This design was run with modified .lib files in place of the original ASAP7 PDK's. Gate delays, capacitances and power were changed (see the excerpt below), so these are not the results of the original ASAP7. The PDK's .lef, .gds and wire RC files are unchanged.

===== config.mk =====
export PLATFORM = asap7
export DESIGN_NAME = ks_seq_adder_ctrl
export DESIGN_NICKNAME = d
export VERILOG_FILES = /design/src/rtl/ks_pkg.sv /design/src/rtl/ks_gp_cell.sv /design/src/rtl/ks_prefix_level.sv /design/src/rtl/ks_seq_adder_ctrl.sv
export SDC_FILE = /design/constraint.sdc
export NUM_CORES = 1
export LEC_CHECK = 0
export CAP_MARGIN = 20
export CORE_MARGIN = 2
export CORE_UTILIZATION = 43
export CORNER = TC
export DETAILED_ROUTE_END_ITERATION = 16
export DONT_BUFFER_PORTS = 1
export GPL_TIMING_DRIVEN = 0
export SYNTH_ARGS = -nofsm -noshare
export SYNTH_HDL_FRONTEND = slang
export SYNTH_SLANG_ARGS = --single-unit
export TC_NLDM_LIB_FILES = /design/modified/asap7sc7p5t_AO_RVT_TT_nldm_211120.lib /design/modified/asap7sc7p5t_INVBUF_RVT_TT_nldm_220122.lib /design/modified/asap7sc7p5t_OA_RVT_TT_nldm_211120.lib /design/modified/asap7sc7p5t_SIMPLE_RVT_TT_nldm_211120.lib /design/modified/asap7sc7p5t_SEQ_RVT_TT_nldm_220123.lib

===== constraint.sdc =====
# times in ps, capacitances in fF
create_clock -name CLK -period 880 [get_ports CLK]
set_input_delay 176 -clock CLK [delete_from_list [all_inputs] [get_ports CLK]]
set_output_delay 176 -clock CLK [all_outputs]
set_load 0.5 [all_outputs]

===== src/rtl/ks_pkg.sv =====
// Shared types and helpers for the sequential Kogge-Stone adder.
// Holds the controller state encoding and the prefix-level distance function.
package ks_pkg;

    typedef enum logic [1:0] {
        IDLE   = 2'd0,
        PREFIX = 2'd1,
        DONE   = 2'd2
    } ks_state_e;

    // Span of one Kogge-Stone level: level s combines bit i with bit i-2^s.
    function automatic int unsigned ks_dist(input int unsigned stage);
        return 32'd1 << stage;
    endfunction

endpackage


===== src/rtl/ks_gp_cell.sv =====
// Per-bit generate/propagate cell.
// Ports: a, b operand bits; g = a&b (generate); p = a^b (propagate).
module ks_gp_cell (
    input  logic a,
    input  logic b,
    output logic g,
    output logic p
);

    assign g = a & b;
    assign p = a ^ b;

endmodule


===== src/rtl/ks_prefix_level.sv =====
// One Kogge-Stone prefix level of black cells, selected by a stage index.
// Ports: g_in/pg_in current group G/P; stage level index; g_out/pg_out next G/P.
module ks_prefix_level
    import ks_pkg::*;
#(
    parameter int WIDTH = 16,
    parameter int SW    = 3
) (
    input  logic [WIDTH-1:0] g_in,
    input  logic [WIDTH-1:0] pg_in,
    input  logic [SW-1:0]    stage,
    output logic [WIDTH-1:0] g_out,
    output logic [WIDTH-1:0] pg_out
);

    logic [WIDTH-1:0] g_sh;
    logic [WIDTH-1:0] pg_sh;
    logic [WIDTH-1:0] hi_mask;

    // Shifting by the level distance lines bit i-d up with bit i.
    // Low bits (i<d) see zero in g_sh, so G holds there for free;
    // hi_mask forces their Pg to hold as well.
    always_comb begin
        g_sh    = g_in << ks_dist(32'(stage));
        pg_sh   = pg_in << ks_dist(32'(stage));
        hi_mask = {WIDTH{1'b1}} << ks_dist(32'(stage));
        g_out   = g_in | (pg_in & g_sh);
        pg_out  = pg_in & (pg_sh | ~hi_mask);
    end

endmodule


===== src/rtl/ks_seq_adder_ctrl.sv =====
// Multi-cycle Kogge-Stone adder: one prefix level reused over log2(WIDTH)
// cycles, operands in and result out over valid/ready handshakes.
// Ports: CLK, RST_N (sync, active-low); IN_VALID/IN_READY with A, B, CIN;
//        OUT_VALID/OUT_READY with SUM, COUT; BUSY high in PREFIX or DONE.
module ks_seq_adder_ctrl
    import ks_pkg::*;
#(
    parameter  int WIDTH  = 16,
    localparam int NSTAGE = $clog2(WIDTH)
) (
    input  logic             CLK,
    input  logic             RST_N,
    input  logic             IN_VALID,
    output logic             IN_READY,
    input  logic [WIDTH-1:0] A,
    input  logic [WIDTH-1:0] B,
    input  logic             CIN,
    output logic             OUT_VALID,
    input  logic             OUT_READY,
    output logic [WIDTH-1:0] SUM,
    output logic             COUT,
    output logic             BUSY
);

    // Counter must reach NSTAGE without wrapping; keep at least one bit.
    localparam int SW = (NSTAGE > 0) ? $clog2(NSTAGE + 1) : 1;

    ks_state_e        state_r;
    logic [WIDTH-1:0] g_r;
    logic [WIDTH-1:0] pg_r;
    logic [WIDTH-1:0] p_r;
    logic [WIDTH-1:0] sum_r;
    logic             cin_r;
    logic             cout_r;
    logic [SW-1:0]    stage_r;

    logic [WIDTH-1:0] gen_w;
    logic [WIDTH-1:0] prop_w;
    logic [WIDTH-1:0] g_load;
    logic [WIDTH-1:0] g_nx;
    logic [WIDTH-1:0] pg_nx;
    logic [WIDTH-1:0] sum_pf;
    logic             cout_pf;
    logic [WIDTH-1:0] sum_ld;
    logic             cout_ld;
    logic             last_stage;
    logic             accept;

    for (genvar i = 0; i < WIDTH; i++) begin : g_gp
        ks_gp_cell u_gp (
            .a (A[i]),
            .b (B[i]),
            .g (gen_w[i]),
            .p (prop_w[i])
        );
    end

    // Carry-in is treated as a generate into bit 0, so after the
    // final level G_r[i] is the carry out of bit i.
    always_comb begin
        g_load    = gen_w;
        g_load[0] = gen_w[0] | (prop_w[0] & CIN);
    end

    ks_prefix_level #(
        .WIDTH (WIDTH),
        .SW    (SW)
    ) u_level (
        .g_in   (g_r),
        .pg_in  (pg_r),
        .stage  (stage_r),
        .g_out  (g_nx),
        .pg_out (pg_nx)
    );

    // Carry into bit i is G of bit i-1; bit 0 takes the carry-in.
    // The result is formed from the level output so the last level
    // and the sum land on the same edge.
    assign sum_pf  = p_r ^ WIDTH'({g_nx, cin_r});
    assign cout_pf = g_nx[WIDTH-1];

    // Direct path used only when there are no prefix levels (WIDTH=1).
    assign sum_ld  = prop_w ^ WIDTH'({g_load, CIN});
    assign cout_ld = g_load[WIDTH-1];

    assign last_stage = (stage_r == SW'(NSTAGE - 1));

    assign IN_READY  = (state_r == IDLE);
    assign OUT_VALID = (state_r == DONE);
    assign BUSY      = (state_r != IDLE);
    assign SUM       = sum_r;
    assign COUT      = cout_r;
    assign accept    = IN_VALID && IN_READY;

    always_ff @(posedge CLK) begin
        if (!RST_N) begin
            state_r <= IDLE;
            g_r     <= '0;
            pg_r    <= '0;
            p_r     <= '0;
            cin_r   <= 1'b0;
            stage_r <= '0;
            sum_r   <= '0;
            cout_r  <= 1'b0;
        end else begin
            unique case (state_r)
                IDLE: begin
                    if (accept) begin
                        p_r     <= prop_w;
                        pg_r    <= prop_w;
                        g_r     <= g_load;
                        cin_r   <= CIN;
                        stage_r <= '0;
                        if (NSTAGE == 0) begin
                            sum_r   <= sum_ld;
                            cout_r  <= cout_ld;
                            state_r <= DONE;
                        end else begin
                            state_r <= PREFIX;
                        end
                    end
                end
                PREFIX: begin
                    g_r     <= g_nx;
                    pg_r    <= pg_nx;
                    stage_r <= stage_r + SW'(1);
                    if (last_stage) begin
                        sum_r   <= sum_pf;
                        cout_r  <= cout_pf;
                        state_r <= DONE;
                    end
                end
                DONE: begin
                    if (OUT_READY) begin
                        state_r <= IDLE;
                    end
                end
                default: begin
                    state_r <= IDLE;
                end
            endcase
        end
    end

endmodule


===== asap7_excerpts/config.mk =====
# Some lines of asap7/config.mk
# The design's config.mk overrides what is set with ?=.
export DONT_USE_CELLS          = *x1p*_ASAP7* *xp*_ASAP7*
export DONT_USE_CELLS          += SDF* ICG*
export IO_PLACER_H             ?= M4
export IO_PLACER_V             ?= M5
export PLACE_DENSITY ?= 0.60
export MIN_ROUTING_LAYER       ?= M2
export MIN_CLK_ROUTING_LAYER   ?= M4
export MAX_ROUTING_LAYER       ?= M7

===== asap7_excerpts/tech.lef =====
# Some lines of asap7/lef/asap7_tech_1x_201209.lef
LAYER M2
  TYPE ROUTING ;
  DIRECTION HORIZONTAL ;
  WIDTH 0.018 ;
  PITCH 0.045 0.036 ;
END M2
LAYER M3
  TYPE ROUTING ;
  DIRECTION VERTICAL ;
  PITCH 0.036 ;
  WIDTH 0.018 ;
END M3
LAYER M4
  TYPE ROUTING ;
  DIRECTION HORIZONTAL ;
  PITCH 0.048 ;
  WIDTH 0.024 ;
END M4
LAYER M5
  TYPE ROUTING ;
  DIRECTION VERTICAL ;
  PITCH 0.048 ;
  WIDTH 0.024 ;
END M5
LAYER M6
  TYPE ROUTING ;
  DIRECTION HORIZONTAL ;
  PITCH 0.064 ;
  WIDTH 0.032 ;
END M6
LAYER M7
  TYPE ROUTING ;
  DIRECTION VERTICAL ;
  PITCH 0.064 ;
  WIDTH 0.032 ;
  TYPE ROUTING ;
  DIRECTION VERTICAL ;
END M7
# Some lines of asap7/lef/asap7sc7p5t_28_R_1x_220121a.lef
SITE asap7sc7p5t
  CLASS CORE ;
  SIZE 0.054 BY 0.270 ;
END asap7sc7p5t

===== asap7_excerpts/setRC.tcl =====
# Some lines of asap7/setRC.tcl
# kohm/um and fF/um, for estimates until the routed wires are extracted.
set_layer_rc -layer M2 -resistance 4.62311E-02 -capacitance 1.84542E-01
set_layer_rc -layer M3 -resistance 3.63251E-02 -capacitance 1.53955E-01
set_layer_rc -layer M4 -resistance 2.03083E-02 -capacitance 1.89434E-01
set_layer_rc -layer M5 -resistance 1.93005E-02 -capacitance 1.71593E-01
set_layer_rc -layer M6 -resistance 1.18619E-02 -capacitance 1.76146E-01
set_layer_rc -layer M7 -resistance 1.25311E-02 -capacitance 1.47030E-01
set_wire_rc -signal -resistance 3.23151E-02 -capacitance 1.73323E-01
set_wire_rc -clock -resistance 5.13971E-02 -capacitance 1.44549E-01

===== asap7_excerpts/modified/cells.lib =====
/* modified .lib (not the original values) */
/* Excerpt of the modified library that the flow read. It holds, for a selection of cell families,
   the type with the most total area after synthesis (run 1). Some cells of the worst setup path
   after synthesis (run 1) are included. Delay tables are given for some arcs of that path, cut to
   the rows and columns near its slews and loads. Further tables are examples, with their first few
   index points only. All files have the units and conditions of the first. Other cells, attributes
   and tables are omitted. */
/* /design/modified/asap7sc7p5t_AO_RVT_TT_nldm_211120.lib (modified) */
library (asap7sc7p5t_AO_RVT_TT_nldm_211120) {
  delay_model : table_lookup;
  capacitive_load_unit (1,ff);
  leakage_power_unit : "1pW";
  time_unit : "1ps";
  voltage_unit : "1V";
  nom_voltage : 0.7;
  lu_table_template (delay_template_7x7_x1) {
    variable_1 : input_net_transition;
    variable_2 : total_output_net_capacitance;
  }
  power_lut_template (power_template_7x7_x1) {
    variable_1 : input_transition_time;
    variable_2 : total_output_net_capacitance;
  }
  cell (AO21x1_ASAP7_75t_R) {
    area : 0.08748;
    leakage_power () {
      value : 268.146;
    }
    pin (Y) {
      direction : output;
      function : "(A1 * A2) + (B)";
      timing () {
        related_pin : "A1";
        timing_sense : positive_unate;
        timing_type : combinational;
        cell_rise (delay_template_7x7_x1) {
          index_1 ("5, 10");
          index_2 ("0.72, 1.44, 2.88");
          values ( \
            "21.2039, 25.3657, 32.9281", \
            "22.6128, 26.7726, 34.3281" \
          );
        }
      }
      internal_power () {
        related_pin : "B";
        when : "(!A1 * !A2)";
        rise_power (power_template_7x7_x1) {
          index_1 ("5, 10, 20");
          index_2 ("0.72, 1.44");
          values ( \
            "0.151608, 0.157689", \
            "0.145368, 0.151106", \
            "0.139254, 0.14409" \
          );
        }
      }
    }
    pin (A1) {
      direction : input;
      capacitance : 0.44482;
    }
    pin (A2) {
      direction : input;
      capacitance : 0.456016;
    }
    pin (B) {
      direction : input;
      capacitance : 0.45659;
    }
  }
}
/* /design/modified/asap7sc7p5t_INVBUF_RVT_TT_nldm_220122.lib (modified) */
library (asap7sc7p5t_INVBUF_RVT_TT_nldm_211120) {
  lu_table_template (delay_template_7x7_x1) {
    variable_1 : input_net_transition;
    variable_2 : total_output_net_capacitance;
  }
  cell (BUFx2_ASAP7_75t_R) {
    area : 0.0729;
    leakage_power () {
      value : 197.818;
    }
    pin (Y) {
      direction : output;
      function : "A";
      timing () {
        related_pin : "A";
        timing_sense : positive_unate;
        timing_type : combinational;
        cell_rise (delay_template_7x7_x1) {
          index_1 ("40, 80");
          index_2 ("2.88, 5.76, 11.52");
          values ( \
            "40.6624, 48.631, 63.7667", \
            "50.4193, 58.4457, 73.6627" \
          );
        }
      }
    }
    pin (A) {
      direction : input;
      capacitance : 0.571679;
    }
  }
  cell (INVx1_ASAP7_75t_R) {
    area : 0.04374;
    leakage_power () {
      value : 141.71;
    }
    pin (Y) {
      direction : output;
      function : "!A";
      timing () {
        related_pin : "A";
        timing_sense : negative_unate;
        timing_type : combinational;
        cell_rise (delay_template_7x7_x1) {
          index_1 ("20, 40, 80");
          index_2 ("2.88, 5.76, 11.52");
          values ( \
            "23.4927, 36.0278, 61.0964", \
            "31.3421, 44.3577, 69.3894", \
            "43.0022, 60.2948, 86.5281" \
          );
        }
      }
    }
    pin (A) {
      direction : input;
      capacitance : 0.526939;
    }
  }
}
/* /design/modified/asap7sc7p5t_OA_RVT_TT_nldm_211120.lib (modified) */
library (asap7sc7p5t_OA_RVT_TT_nldm_211120) {
  lu_table_template (delay_template_7x7_x1) {
    variable_1 : input_net_transition;
    variable_2 : total_output_net_capacitance;
  }
  power_lut_template (power_template_7x7_x1) {
    variable_1 : input_transition_time;
    variable_2 : total_output_net_capacitance;
  }
  cell (OA21x2_ASAP7_75t_R) {
    area : 0.10206;
    leakage_power () {
      value : 337.862;
    }
    pin (Y) {
      direction : output;
      function : "(A1 * B) + (A2 * B)";
      timing () {
        related_pin : "A1";
        timing_sense : positive_unate;
        timing_type : combinational;
        cell_rise (delay_template_7x7_x1) {
          index_1 ("5, 10, 20");
          index_2 ("1.44, 2.88, 5.76");
          values ( \
            "16.6176, 19.523, 24.5659", \
            "17.8158, 20.7193, 25.7559", \
            "20.4237, 23.2831, 28.3286" \
          );
        }
      }
      internal_power () {
        related_pin : "B";
        when : "(!A1 * A2)";
        rise_power (power_template_7x7_x1) {
          index_1 ("5, 10");
          index_2 ("1.44, 2.88, 5.76");
          values ( \
            "0.224838, 0.235703, 0.246727", \
            "0.220045, 0.230582, 0.241888" \
          );
        }
      }
    }
    pin (A1) {
      direction : input;
      capacitance : 0.643433;
    }
    pin (A2) {
      direction : input;
      capacitance : 0.678474;
    }
    pin (B) {
      direction : input;
      capacitance : 0.664279;
    }
  }
}
/* /design/modified/asap7sc7p5t_SIMPLE_RVT_TT_nldm_211120.lib (modified) */
library (asap7sc7p5t_SIMPLE_RVT_TT_nldm_211120) {
  lu_table_template (delay_template_7x7_x1) {
    variable_1 : input_net_transition;
    variable_2 : total_output_net_capacitance;
  }
  cell (AND2x2_ASAP7_75t_R) {
    area : 0.08748;
    leakage_power () {
      value : 272.611;
    }
    pin (Y) {
      direction : output;
      function : "(A * B)";
      timing () {
        related_pin : "A";
        timing_sense : positive_unate;
        timing_type : combinational;
        cell_rise (delay_template_7x7_x1) {
          index_1 ("5, 10");
          index_2 ("1.44, 2.88, 5.76");
          values ( \
            "17.0708, 20.2186, 25.6877", \
            "18.1349, 21.2732, 26.7634" \
          );
        }
      }
    }
    pin (A) {
      direction : input;
      capacitance : 0.401161;
    }
    pin (B) {
      direction : input;
      capacitance : 0.436847;
    }
  }
  cell (MAJx2_ASAP7_75t_R) {
    area : 0.13122;
    leakage_power () {
      value : 269.398;
    }
    pin (Y) {
      direction : output;
      function : "(A * B) + (A * C) + (B * C)";
      timing () {
        related_pin : "A";
        timing_sense : positive_unate;
        timing_type : combinational;
        cell_rise (delay_template_7x7_x1) {
          index_1 ("5, 10, 20");
          index_2 ("1.44, 2.88");
          values ( \
            "26.822, 31.5815", \
            "28.6478, 33.3978", \
            "32.6515, 37.3829" \
          );
        }
      }
    }
    pin (A) {
      direction : input;
      capacitance : 0.519928;
    }
    pin (B) {
      direction : input;
      capacitance : 0.981108;
    }
    pin (C) {
      direction : input;
      capacitance : 0.834339;
    }
  }
  cell (NAND2x1_ASAP7_75t_R) {
    area : 0.08748;
    leakage_power () {
      value : 204.368;
    }
    pin (Y) {
      direction : output;
      function : "(!A) + (!B)";
      timing () {
        related_pin : "A";
        timing_sense : negative_unate;
        timing_type : combinational;
        cell_rise (delay_template_7x7_x1) {
          index_1 ("5, 10, 20");
          index_2 ("0.72, 1.44");
          values ( \
            "8.71676, 11.2067", \
            "10.1577, 12.7294", \
            "13.2306, 15.7538" \
          );
        }
      }
    }
    pin (A) {
      direction : input;
      capacitance : 0.92087;
    }
    pin (B) {
      direction : input;
      capacitance : 0.921008;
    }
  }
  cell (NOR2x1_ASAP7_75t_R) {
    area : 0.08748;
    leakage_power () {
      value : 119.812;
    }
    pin (Y) {
      direction : output;
      function : "(!A * !B)";
      timing () {
        related_pin : "A";
        timing_sense : negative_unate;
        timing_type : combinational;
        cell_fall (delay_template_7x7_x1) {
          index_1 ("10, 20, 40");
          index_2 ("0.72, 1.44, 2.88");
          values ( \
            "14.3568, 17.7405, 24.2696", \
            "18.7156, 22.5047, 29.1772", \
            "24.8096, 30.1262, 38.4491" \
          );
        }
      }
    }
    pin (A) {
      direction : input;
      capacitance : 0.991346;
    }
    pin (B) {
      direction : input;
      capacitance : 1.00701;
    }
  }
  cell (OR3x1_ASAP7_75t_R) {
    area : 0.08748;
    leakage_power () {
      value : 217.33;
    }
    pin (Y) {
      direction : output;
      function : "(A) + (B) + (C)";
      timing () {
        related_pin : "A";
        timing_sense : positive_unate;
        timing_type : combinational;
        cell_rise (delay_template_7x7_x1) {
          index_1 ("5, 10, 20");
          index_2 ("0.72, 1.44");
          values ( \
            "18.8927, 23.2383", \
            "21.2722, 25.6096", \
            "25.3547, 29.7026" \
          );
        }
      }
    }
    pin (A) {
      direction : input;
      capacitance : 0.632915;
    }
    pin (B) {
      direction : input;
      capacitance : 0.591776;
    }
    pin (C) {
      direction : input;
      capacitance : 0.592082;
    }
  }
  cell (XNOR2x2_ASAP7_75t_R) {
    area : 0.16038;
    leakage_power () {
      value : 570.054;
    }
    pin (Y) {
      direction : output;
      function : "(A * B) + (!A * !B)";
      timing () {
        related_pin : "A";
        timing_sense : positive_unate;
        timing_type : combinational;
        when : "B";
        cell_rise (delay_template_7x7_x1) {
          index_1 ("5, 10, 20");
          index_2 ("1.44, 2.88, 5.76");
          values ( \
            "29.0473, 33.9495, 42.368", \
            "30.5789, 35.4804, 43.9006", \
            "33.5609, 38.4462, 46.8351" \
          );
        }
      }
    }
    pin (A) {
      direction : input;
      capacitance : 0.87539;
    }
    pin (B) {
      direction : input;
      capacitance : 0.846313;
    }
  }
}
/* /design/modified/asap7sc7p5t_SEQ_RVT_TT_nldm_220123.lib (modified) */
library (asap7sc7p5t_SEQ_RVT_TT_nldm_220123) {
  lu_table_template (delay_template_7x7) {
    variable_1 : input_net_transition;
    variable_2 : total_output_net_capacitance;
  }
  power_lut_template (passive_power_template_7x1) {
    variable_1 : input_transition_time;
  }
  cell (DFFHQNx1_ASAP7_75t_R) {
    area : 0.2916;
    leakage_power () {
      value : 340.011;
    }
    pin (QN) {
      direction : output;
      function : "IQN";
      timing () {
        related_pin : "CLK";
        timing_sense : non_unate;
        timing_type : rising_edge;
        cell_fall (delay_template_7x7) {
          index_1 ("5, 10");
          index_2 ("2.88, 5.76");
          values ( \
            "68.3761, 82.7906", \
            "70.3924, 84.8074" \
          );
        }
      }
    }
    pin (CLK) {
      direction : input;
      capacitance : 0.460494;
      internal_power () {
        when : "(!D * !QN)";
        fall_power (passive_power_template_7x1) {
          index_1 ("5, 10");
          values ( \
            "0.786157, 0.781455" \
          );
        }
      }
    }
    pin (D) {
      direction : input;
      capacitance : 0.542057;
    }
    ff (IQN,IQNN) {
      clocked_on : "CLK";
      next_state : "!D";
    }
  }
}

The following results are with the modified .lib, not the original.
# Cells and area after synthesis (run 1), for the excerpt's cell types
# synth_cells_by_type
cell_type,n,total_area_um2
DFFHQNx1,71,20.704
AO21x1,66,5.774
OA21x2,55,5.613
NAND2x1,39,3.412
OR3x1,31,2.712
AND2x2,30,2.624
BUFx2,35,2.552
INVx1,49,2.143
XNOR2x2,13,2.085
NOR2x1,21,1.837
MAJx2,1,0.131
other types (24),184,21.739
total,595,71.325

# Worst setup path after synthesis (run 1), arc by arc
# Ideal clock, no wire load.
# synth_path_start
path_type,reg-to-output
launch_clock_arrival_ps,0.0
# synth_path_arcs
cell_type,pins,edges,input_slew_ps,fanout,output_load_fF,arc_delay_ps
DFFHQNx1,CLK->QN,rise->fall,0.0,9,5.00,77.0
INVx1,A->Y,fall->rise,56.1,6,3.24,37.9
BUFx2,A->Y,rise->rise,45.6,10,5.94,50.5
NOR2x1,A->Y,rise->fall,39.7,1,0.50,23.1
# synth_capture
arrival_ps,188.5
required_ps,704.0
setup_slack_ps,515.5

The following results are with the modified .lib, not the original.
==> impl_summary.md, run 1 <==
GRT
Global routing used 9.018% of the available tracks. The via count of the first global-routing pass is 5210. The wire length of the first global-routing pass is 3118 um. Entering global routing, the biggest net connects 14 pins. The total overflow left after global routing is 0.

Worst setup path
The setup path with the least slack is of type reg2out. In this run the worst path has a maximum fanout of 10. The cell count of the worst reg-to-reg path is 7. The worst register-to-register path begins at stage_r[2]$_SDFFE_PN0P_. STA classifies the critical path startpoint as a flop.

The data required time at the worst endpoint is 704 ps. The largest individual stage delay along the critical path comes from the cell DFFHQNx1_ASAP7_75t_R. For the worst setup path, the data arrival time is 342 ps.

The sort of element at the end of the critical path is a primary output. Across all register-to-register paths, the minimum setup slack is 503 ps. The stage delay of the slowest cell on the critical path is 100 ps. The signal on the critical path passes through INVx1 -> BUFx2 -> NOR2x1. The endpoint of the worst register-to-register path is g_r[6]$_SDFFE_PN0P_. Together, buffers and inverters on the worst path number 2. The cell family with the largest share of critical-path delay is buffers and inverters.

Clocking
The number of gates resized after CTS is 0. The library cell used as clock root buffer is BUFx4_ASAP7_75t_R. The maximum level of the CTS H-tree is 3. The CTS tree is done. Clock-pin slew was measured on the worst setup and hold paths at 37 ps.

Post-CTS timing repair inserted 0 buffers for setup. The hold buffer count at CTS is 0. Counting along the longest clock path gives a buffer depth of 2. The TritonCTS buffer count is 9.

The clock insertion delay at the later pin of the skew report is 90 ps. The number of clock sinks seen by CTS is 71.

Synthesis
The area share of the largest cell type after synthesis is 29.03%. The post-synthesis async set-or-reset flop share is 0%. The average footprint of a synthesized cell is 0.1199 sq um. Synthesis instantiated 35 different standard cells from the library.

The cell count after synthesis came out at 595. The cell area after synthesis is 71.33 sq um. In the post-synthesis netlist, the biggest area contributors are DFFHQNx1_ASAP7_75t_R, AO21x1_ASAP7_75t_R, OA21x2_ASAP7_75t_R. The total of warnings raised by yosys is 1. Summing the sequential cell areas from Yosys gives 29.03% of the chip area. Among all cell types in the netlist, the one instantiated most often is DFFHQNx1_ASAP7_75t_R. Of all cell types, the one taking the most synthesized area is DFFHQNx1_ASAP7_75t_R. The flip-flop and latch count after synthesis is 71.

Sorting the synthesized cells by how often they occur yields DFFHQNx1_ASAP7_75t_R, AO21x1_ASAP7_75t_R, OA21x2_ASAP7_75t_R. The most instantiated flip-flop cell in the synthesis netlist is DFFHQNx1_ASAP7_75t_R. The number of nets in the synthesized netlist is 632.

Power and ir drop
Registers are responsible for 48.3% of the overall power. In this run switching power makes up 25.07% of total power. The logic gate share of total power is 23.6%. The leakage power is 0.1302 uW. The analysis attributes to net switching a power of 76.12 uW.

The maximum vdd ir drop is 0.001107 V. Cell internal power was estimated by the tool at 227.4 uW. The clock network power share is 28.1%. Power comes to 303.6 uW. For this design the ratio of total power to cell area is 3989 nW/um^2.

Die
57 I/O pins were placed. The die is 16.88 um wide. The vertical die dimension is 16.88 um. After floorplanning, the core was divided into 47 placement rows.

Once the floorplan was initialized, standard cells occupied 43.92% of the core. The floorplan step defined a die boundary enclosing 284.9 sq um. The core area is 162.4 sq um.

Timing
The top achievable clock speed is 1932 MHz. The final number of max-transition violations came to 0. The final-report hold violation count came to 0. The worst path uses 58.83% of the clock period. Setup repair after global routing left no endpoint under its margin. Across the routed clock network, the largest skew measured is 6.628 ps. The number of setup violations in the final report is 0. At the pin with the least slew margin, the transition time is 93.03 ps.

For the final routed database, the setup TNS stands at 0 ps. Measured against its own limit, the worst slew margin works out to 70.93%. The final period demand of the worst path is 517.7 ps.

Min path
The min-delay analysis places its worst path in the category reg2reg. The hold path endpoint is p_r[0]$_SDFFE_PN0P_. The cell depth of the worst hold path is 1. The startpoint identified for the worst hold timing path is p_r[0]$_SDFFE_PN0P_.

Drt
In the routed layout, each cell is associated on average with a via count of 8.583. The final layout contains routed wiring with a total length of 2193 um. The iteration-0 DRC count of the detailed router is 147.

The via count is 6051. The detail route stage leaves a number of antenna-violating nets equal to 0. The wire length per cell after detailed routing is 3.111 um. Before antenna repair, the detailed router went through 4 iterations. The count of unresolved DRC violations after routing is 0.

Placed design
Buffers placed on the I/O ports in this run total 0. The sum of net half-perimeters after detailed placement is 1645 um. Routability-driven placement finished with a final weighted congestion of 0.6325.

Layout
The antenna diode instance count is 0. Cells with a size suffix above 1 make up 38.63% of the layout. Compared with the post-synthesis result, the final layout area differs by 6.705%. The final layout contains 643 nets.

Job
Across the run, the number of max-cap violations was 0.

Run status
The flow ran to the end, and the final reports show no timing, DRC or antenna violations.
## worst max path at each step
stage,start,end,slack [ps],cells past startpoint
after floorplan,state_r[0]$_SDFFE_PN0P_,OUT_VALID,516,3
after CTS,state_r[0]$_SDFFE_PN0P_,OUT_VALID,367,3
after global routing,state_r[0]$_SDFFE_PN0P_,OUT_VALID,349,3
after detailed placement,state_r[0]$_SDFFE_PN0P_,OUT_VALID,471,3
final,state_r[0]$_SDFFE_PN0P_,OUT_VALID,362,3
after global placement,state_r[0]$_SDFFE_PN0P_,OUT_VALID,469,3
## logic make-up (layout without fill, tap and decap cells)
kind of cell	Yosys count	count (layout)	synth area share, %
simple gates	174	174	21.75
compound gates	224	224	34.18
buf+inv	97	113	8.504
flops	71	71	29.03
fa+ha+maj	1	1	0.1840
xor+xnor	28	28	6.357
## metal layers
| metal | share of wire [%] | routed length (um) | GRT usage [%] | vias up |
|---|---|---|---|---|
| M6 | 0 | 0 | 0 | 0 |
| M3 | 46 | 1007 | 17.44 | 534 |
| M1 | - | - | - | 2121 |
| M7 | 0 | 0 | 0 | - |
| M5 | 3.2 | 71 | 2.117 | 0 |
| M4 | 15 | 324 | 4.283 | 57 |
| M2 | 36 | 789 | 20.07 | 3339 |
## sequential cells by signal, indices dropped and copies added, names as in the netlist
register and count:
g_r 16, state_r 2, pg_r 16, COUT 1
p_r 16, SUM 16, cin_r 1, stage_r 3
## layout by cell type (no fill, tap or decap), types with 26 or more instances in the layout
cell type,instances
OA211x2_ASAP7_75t_R,44
AO21x1_ASAP7_75t_R,66
OA21x2_ASAP7_75t_R,55
OR3x1_ASAP7_75t_R,31
NAND2x1_ASAP7_75t_R,39
AND3x1_ASAP7_75t_R,26
INVx1_ASAP7_75t_R,49
AND2x2_ASAP7_75t_R,30
DFFHQNx1_ASAP7_75t_R,71
BUFx2_ASAP7_75t_R,35
## worst reg2reg max path: cells and delay by family, from the launching register on
| kind | cells | stage delay, ps |
|---|---|---|
| buffers and inverters | 2 | 122 |
| flip-flops | 1 | 89 |
| AO/OA/AOI/OAI | 4 | 88 |
| AND/OR/NAND/NOR | 1 | 63 |
## stage by stage
step                util, %  hold WS [ps]  area (sq um)  setup WS [ps]  cells
finish                46.86         64.90         76.11          362.3    705
global placement      45.61         65.77         74.07          469.4    689
detailed placement    45.61         65.93         74.07          471.2    689
floorplan                 -         62.60         71.33          515.6    595
CTS                   46.86         65.38         76.11          366.6    705
global route          46.86         66.55         76.11          349.5    705
## cell type report
| type | count | area [sq um] |
|---|---|---|
| Clock buffer | 11 | 1.298 |
| Fill cell | 870 | 86.30 |
| Inverter | 50 | 2.202 |
| Clock inverter | 5 | 0.7436 |
| Multi-Input combinational cell | 427 | 44.56 |
| Tap cell | 94 | 2.741 |
| Buffer | 47 | 3.864 |
| Sequential cell | 71 | 20.70 |
## power by group through the flow
| stage | sequential (uW) | clock (uW) | combinational (uW) |
|---|---|---|---|
| after detailed placement | 152 | 0 | 70.7 |
| after CTS | 147 | 84.9 | 71.0 |
| after floorplan | 151 | 0 | 62.8 |
| after global routing | 147 | 88.0 | 73.7 |
| after global placement | 152 | 0 | 70.5 |
| final | 147 | 85.2 | 71.7 |
Power figures use the tool's default switching activity.
==> inputs of run 2 (changes only) <==
--- a/config.mk
+++ b/config.mk
@@ -5,6 +5,7 @@
 export SDC_FILE = /design/constraint.sdc
 export NUM_CORES = 1
 export LEC_CHECK = 0
+export ABC_AREA = 1
 export CAP_MARGIN = 20
 export CORE_MARGIN = 2
 export CORE_UTILIZATION = 43
==> constraint.sdc (replaced) <==
# times in ps, capacitances in fF
create_clock -name CLK -period 490 [get_ports CLK]
set_input_delay 98 -clock CLK [delete_from_list [all_inputs] [get_ports CLK]]
set_output_delay 98 -clock CLK [all_outputs]
set_load 0.5 [all_outputs]
The following results are with the modified .lib, not the original.
==> run 2 against run 1 <==
Net effect: area after synthesis is 16% higher; global-route usage is 0.53 points lower; die area is 12% higher; final cell count is 19% higher; total power is 100% higher; combinational power grew to 2.7 times the previous value; count of clock-buffer cells in the layout stayed put; clock skew is 1.1 ps higher; final area is 16% higher; largest cell class unchanged; highest routed layer unchanged.
==> impl_summary.md, run 2 <==
Run status
The flow ran to the end, and the final reports show no timing, DRC or antenna violations.

GRT
The via count of the first global-routing pass was 5827. The total routing usage reported by global routing is 8.488%. The sum of overflow across all layers after global routing is 0. The first global-routing pass estimated 3357 um of wire. Entering global routing, the biggest net connects 14 pins.

Die
After floorplanning, the core was sized to cover 186.6 sq um. The vertical die dimension is 17.90 um. The total number of placement rows is 50. The initial core utilization is 44.52%. From left edge to right edge, the die measures 17.90 um. The die footprint is 320.4 sq um. The number of I/O pins is 57.

Worst setup path
The critical path data arrival time is 456 ps. The capture point of the worst path is g_r[13]$_SDFFE_PN0P_. The reg-to-reg startpoint is state_r[0]$_SDFFE_PN0P_.

The reg-to-reg setup timing slack is 105 ps. The source of the critical timing path is state_r[0]$_SDFFE_PN0P_. STA classifies the critical path endpoint as a flop. In this run the worst path has a maximum fanout of 10.

The startpoint type of the worst setup path is a flop. In this run the critical register-to-register path is captured at g_r[13]$_SDFFE_PN0P_. The type of the worst setup path is reg2reg. The worst register-to-register path has a depth of 8. The data required time at the worst endpoint is 560 ps.

Synthesis
The average footprint of a synthesized cell is 0.1146 sq um. Counting every net in the synthesized netlist gives 762. The post-synthesis async set-or-reset flop share is 0%. By area, the combinational part of the netlist is dominated by compound AO/OA/AOI/OAI gates. In the post-synthesis netlist, the biggest area contributors are DFFHQNx1_ASAP7_75t_R, OAI21x1_ASAP7_75t_R, NAND2x1_ASAP7_75t_R.

For this run, the number of Yosys warnings is 1. Of the total synthesized cell area, the portion taken by full adders, half adders and majority gates is 0%. Sequential cells were found to cover 24.92% of the synthesized design area. The synthesized design devotes to its leading area cell type 24.92% of total area. The post-synthesis share of cell area spent on xor and xnor gates is 4.071%. The area share of and/or/nand/nor cells after synthesis is 22.93%. The mapped netlist covers 83.09 sq um. The most used standard cell by instance count after synthesis is INVx1_ASAP7_75t_R. The netlist uses 35 different library cells. By count the netlist is led by INVx1_ASAP7_75t_R, NAND2x1_ASAP7_75t_R, OAI21x1_ASAP7_75t_R.

The most instantiated flip-flop cell in the synthesis netlist is DFFHQNx1_ASAP7_75t_R. The library cell occupying the most area in the post-synthesis netlist is DFFHQNx1_ASAP7_75t_R. After technology mapping, the gate count stands at 725. The share of the synthesized area in compound gates (AO/OA/AOI/OAI) is 35.90%. The flip-flop and latch count after synthesis is 71.

Drt
The wire length per cell after detailed routing is 2.683 um. The total wirelength of the detailed-routed design is 2256 um. The number of detailed-routing iterations run before antenna repair is 4.

In the routed design, unresolved DRC markers number 0. The via count is 6423. The iteration-0 DRC count of the detailed router is 96. The number of vias per cell after detailed routing is 7.637.

The count of antenna-violating nets left after detailed routing is 0.

Layout
The area of the multi-input gates is 52.27 sq um. The final-layout fill cell count is 991. Once layout is complete, the cells apart from fillers number 841.

The repair_antennas step left the layout with diodes totalling 0. The cell area after layout is 88.25 sq um. Summing all flip-flop and latch instances after layout gives 20.70 sq um. The library cell used most frequently in the layout, excluding fill and tap cells, is INVx1_ASAP7_75t_R.

The library cells used most frequently in the layout, excluding fill and tap cells, are INVx1_ASAP7_75t_R, NAND2x1_ASAP7_75t_R, OAI21x1_ASAP7_75t_R. The final layout contains 773 nets. The post-route netlist has 25.64% of its cells at a drive strength greater than 1. The layout-stage area growth over the synthesis result is 6.212%.

Timing
The final-report hold violation count is 0. Setup repair after global routing left no endpoint under its margin. The final sum of negative setup slack is 0 ps. The final number of max-transition violations is 0. After layout, the worst setup slack is 104.6 ps.

Between clock sinks in the finished design, the worst skew comes to 7.714 ps. The fraction of the cycle the final worst path needs is 78.66%. The final period demand of the worst path is 385.4 ps. The top achievable clock speed is 2595 MHz. Headroom to the max-slew limit came out at 64.66%.

Setup violations remaining at the end of the flow were counted as 0. The slew of the pin with the lowest slew margin is 113.1 ps.

Power and ir drop
The switching power is 183.3 uW. The net switching share of the total power is 30.09%. The maximum vdd ir drop is 0.002431 V. The cell-internal power is 425.7 uW. For this design the static power due to leakage is 0.1475 uW. The register share of total power is 43.1%. The power per cell area is 6902 nW/um^2. The clock network power share is 25.3%.

The logic gate share of total power is 31.6%.

Job
The tool flagged a number of max-cap violations equal to 0.

Clocking
In this run, CTS created clock tree buffers numbering 9. After clock tree synthesis, the flow added hold-fix buffers numbering 0. The number of clock sinks seen by CTS is 71. The count of buffers added by post-CTS timing repair for setup is 0. The number of gates resized after CTS is 0. The clock insertion delay at the later pin of the skew report is 91 ps. The clock passes through at most 2 buffers. The maximum level of the CTS H-tree is 3. The library cell used as clock root buffer is BUFx4_ASAP7_75t_R. The CTS tree is done. The register clock-pin slew on the reported worst setup and hold paths is 34 ps.

Placed design
After detailed placement, the design holds a cell count of 825. During placement, the flow inserted port buffers numbering 0. The worst slack after detailed placement is 130.4 ps. The sum of net half-perimeters after detailed placement is 1792 um. The congestion estimate from routability-driven global placement came to 0.6301. The placement-stage cell area is 86.01 sq um.

Min path
The worst hold path belongs to the class in2reg.
## run 2: cell types whose count changed after synthesis, sizes merged, moves of 10 or more
cell   before  now
NAND3       0   24
AO221      10    0
OA211      44   16
AOI21      16   38
INV        50  125
NAND2      39  103
OR3        31    5
OAI21      11   96
NOR2       22   12
OR2        12    0
OA21       55   40
## run 2: cell type report
class / count / area share [%]
Buffer: 42 / 4.758
Clock buffer: 11 / 1.503
Clock inverter: 5 / 1.041
Inverter: 125 / 6.707
Multi-Input combinational cell: 487 / 59.23
Sequential cell: 71 / 23.46
Tap cell: 100 / 3.304
## run 2: worst max-delay path, cell delays in order, from the launching register on
cell,delay (ps)
DFFHQNx1_ASAP7_75t_R,64
BUFx3_ASAP7_75t_R,37
INVx1_ASAP7_75t_R,45
AND2x2_ASAP7_75t_R,34
BUFx2_ASAP7_75t_R,41
INVx1_ASAP7_75t_R,51
BUFx6f_ASAP7_75t_R,53
OAI21x1_ASAP7_75t_R,11
AOI21x1_ASAP7_75t_R,15
## run 2: through the flow
step	hold slack [ps]	power (uW)	util, %
after global placement	66.03	463.3	46.09
final	7.582	609.1	47.29
after detailed placement	68.47	464.0	46.09
after floorplan	64.05	441.8	-
after global routing	1.599	622.5	47.29
after CTS	6.832	609.5	47.29
## run 2: power by group through the flow
| stage | combinational, uW | sequential (uW) | clock [uW] |
|---|---|---|---|
| after floorplan | 171 | 271 | 0 |
| after global placement | 191 | 273 | 0 |
| after detailed placement | 191 | 273 | 0 |
| after CTS | 192 | 262 | 155 |
| after global routing | 200 | 263 | 160 |
| final | 193 | 263 | 154 |
## run 2: worst min path at each step
stage,cells after the start,startpoint,to
finish,1,CIN,cin_r$_SDFFE_PN0P_
global route,1,CIN,cin_r$_SDFFE_PN0P_
CTS,1,CIN,cin_r$_SDFFE_PN0P_
detailed placement,1,p_r[3]$_SDFFE_PN0P_,p_r[3]$_SDFFE_PN0P_
global placement,1,p_r[3]$_SDFFE_PN0P_,p_r[3]$_SDFFE_PN0P_
floorplan,1,p_r[2]$_SDFFE_PN0P_,p_r[2]$_SDFFE_PN0P_
## run 2: kinds of logic after synthesis
family | count (synthesis)
flops | 71
buf+inv | 167
simple gates | 191
compound gates | 275
xor+xnor | 21
## run 2: metal layers
metal	track usage [%]	vias up	wire, um
M1	-	2400	-
M2	19.53	3509	865
M3	16.26	469	1036
M4	3.523	45	290
M5	1.963	0	64
M6	0	0	0
M7	0	-	0
==> inputs of run 3 (changes only) <==
==> constraint.sdc (replaced) <==
# times in ps, capacitances in fF
create_clock -name CLK -period 400 [get_ports CLK]
set_input_delay 80 -clock CLK [delete_from_list [all_inputs] [get_ports CLK]]
set_output_delay 80 -clock CLK [all_outputs]
set_load 0.5 [all_outputs]
The following results are with the modified .lib, not the original.
==> run 3 against run 2 <==
Net effect: via count rose by 0.58%; clock skew barely moved; non-clock buffer count rose by 3; clock power rose by 23%; global-route usage barely moved; hold slack got worse by 1.4 ps; sequential cell count did not move; count of clock-buffer cells in the layout did not move; sequential share of layout area fell by 0.058 points; total power rose by 23%; critical path depth did not move.
==> impl_summary.md, run 3 (synthesis results as in run 2) <==
Run status
The flow ran to the end, and the final reports show no timing, DRC or antenna violations.

Placed design
During placement, the flow inserted port buffers numbering 0. Detailed placement finished with a half-perimeter wire length of 1792 um. The worst slack after detailed placement is 40.40 ps. Including well taps, the total number of placed cells is 825. At the end of routability-driven placement, the weighted congestion stood at 0.6301. In this run the cell area measured after placement is 86.01 sq um.

Die
The floorplan has 50 rows. The core area is 186.6 sq um. The floorplan step set the die height to 17.90 um. For this configuration, the core starts out at a cell density of 44.52%. The die outline width is 17.90 um.

57 I/O pins were placed. The die footprint is 320.4 sq um.

Timing
The relative slew slack is 65.41%. The final worst clock skew is 7.737 ps. Setup repair after global routing left no endpoint under its margin.

The worst path meets setup with 17.63 ps of slack. The final sum of negative setup slack is 0 ps. The fraction of the cycle the final worst path needs is 95.59%. Setup violations remaining at the end of the flow were counted as 0. The final-report hold violation count is 0. The final period demand of the worst path is 382.4 ps. The worst hold slack across all endpoints is 6.203 ps. At the pin with the least slew margin, the transition time is 110.7 ps.

The final number of max-transition violations came to 0. For this run, the top clock speed supported by timing is 2615 MHz.

Clocking
Counting along the longest clock path gives a buffer depth of 2. The library cell used as clock root buffer is BUFx4_ASAP7_75t_R. The maximum level of the CTS H-tree is 3. For the worst-skew pair, the clock arrives at the later sink with an insertion delay of 91 ps.

After clock tree synthesis, the clock-pin slew on the worst setup and hold paths is 34 ps. The number of hold buffers added after CTS was 2. TritonCTS built the clock tree.

The number of gates resized after CTS is 0. The number of clock sinks seen by CTS is 71. The count of buffers added by post-CTS timing repair for setup is 0. The TritonCTS buffer count is 9.

Worst setup path
STA puts the critical path data required time at 470 ps. The worst register-to-register path begins at state_r[0]$_SDFFE_PN0P_. Traced cell by cell, the critical path runs through BUFx3 -> INVx1 -> AND2x2 -> BUFx2 -> INVx1 -> BUFx6f -> OAI21x1 -> AOI21x1.

The critical path data arrival time is 452 ps. The cell that appears most often on the critical path is INVx1_ASAP7_75t_R. The worst setup path is launched from a flop. The largest driver fanout on the critical path is 10. The count of buffer and inverter cells on the critical path is 5. In this design, the stage delay of the slowest critical-path cell is 64 ps. The critical path is of the reg2reg type. The cell family with the largest share of critical-path delay is buffers and inverters. The largest individual stage delay along the critical path comes from the cell DFFHQNx1_ASAP7_75t_R. The sort of element at the end of the critical path is a flop.

The source of the critical timing path is state_r[0]$_SDFFE_PN0P_.

Layout
0 antenna diodes ended up in the layout. Once layout is done, the placed cells without fillers occupy 88.47 sq um. Once layout is complete, the cells apart from fillers number 844. The library cells used most frequently in the layout, excluding fill and tap cells, are INVx1_ASAP7_75t_R, NAND2x1_ASAP7_75t_R, OAI21x1_ASAP7_75t_R. The layout-stage area growth over the synthesis result is 6.475%. The count of nets after finishing is 776.

The most common cell after layout, fill and taps aside is INVx1_ASAP7_75t_R. The fraction of final layout cells sized beyond drive strength 1 is 25.94%.

Drt
The final layout contains routed wiring with a total length of 2271 um. The count of antenna-violating nets left after detailed routing is 0. After the first detailed-routing iteration, the DRC count stood at 118. The wire length per cell after detailed routing is 2.691 um. For this run, design rule violations remaining after detail routing come to 0. The number of vias per cell after detailed routing is 7.654. The via count is 6460.

In the detailed route, the total length drawn on M4 is 285 um. For this block, wires on M2 add up to 886 um. The pre-antenna-repair detailed-routing pass consisted of 4 iterations. The M3 wirelength from detailed routing is 1035 um.

Min path
The origin of the worst min-delay path is B[0]. The kind of path behind the tightest hold check is in2reg.

GRT
Entering global routing, the biggest net connects 14 pins. The total overflow left after global routing is 0. Across every metal layer, demand over resource in global routing totals 8.490%. The via count of the first global-routing pass is 5836. The wire length of the first global-routing pass is 3359 um.

Job
The tool flagged a number of max-cap violations equal to 0.

Power and ir drop
The maximum vdd ir drop is 0.002975 V. The analysis attributes to cell leakage a power of 0.1478 uW. The power per cell area is 8446 nW/um^2.
[run 3: per-layer routing]
| layer | GRT usage [%] | vias up | share of wire [%] |
|---|---|---|---|
| M3 | 16.28 | 463 | 46 |
| M6 | 0 | 0 | 0 |
| M4 | 3.560 | 42 | 13 |
| M7 | 0 | - | 0 |
| M5 | 1.963 | 0 | 2.8 |
| M2 | 19.48 | 3549 | 39 |
| M1 | - | 2406 | - |
[run 3: stage by stage]
step	util [%]	power [uW]
floorplan	-	541.2
CTS	47.37	747.0
global placement	46.09	567.5
detailed placement	46.09	568.3
global route	47.41	763.3
finish	47.41	747.3
[run 3: final cells by class]
class | instances | area [sq um]
Fill cell | 986 | 98.15
Multi-Input combinational cell | 487 | 52.27
Sequential cell | 71 | 20.70
Inverter | 125 | 5.919
Buffer | 42 | 4.199
Tap cell | 100 | 2.916
Clock buffer | 11 | 1.327
Clock inverter | 5 | 0.9185
Timing Repair Buffer | 3 | 0.2187
[run 3: where the power goes]
| part | internal (uW) | total, uW | switching [uW] |
|---|---|---|---|
| registers | 308 | 322 | 13.6 |
| clock network | 101 | 189 | 87.2 |
| logic | 113 | 237 | 124 |
[run 3: path summary, 6_finish.rpt]
path / to / slack, ps / cells past startpoint
max: g_r[13]$_SDFFE_PN0P_ / 18 / 8
min: p_r[0]$_SDFFE_PN0P_ / 6 / 2
max reg2reg: g_r[13]$_SDFFE_PN0P_ / 18 / 8
min reg2reg: p_r[3]$_SDFFE_PN0P_ / 69 / 1
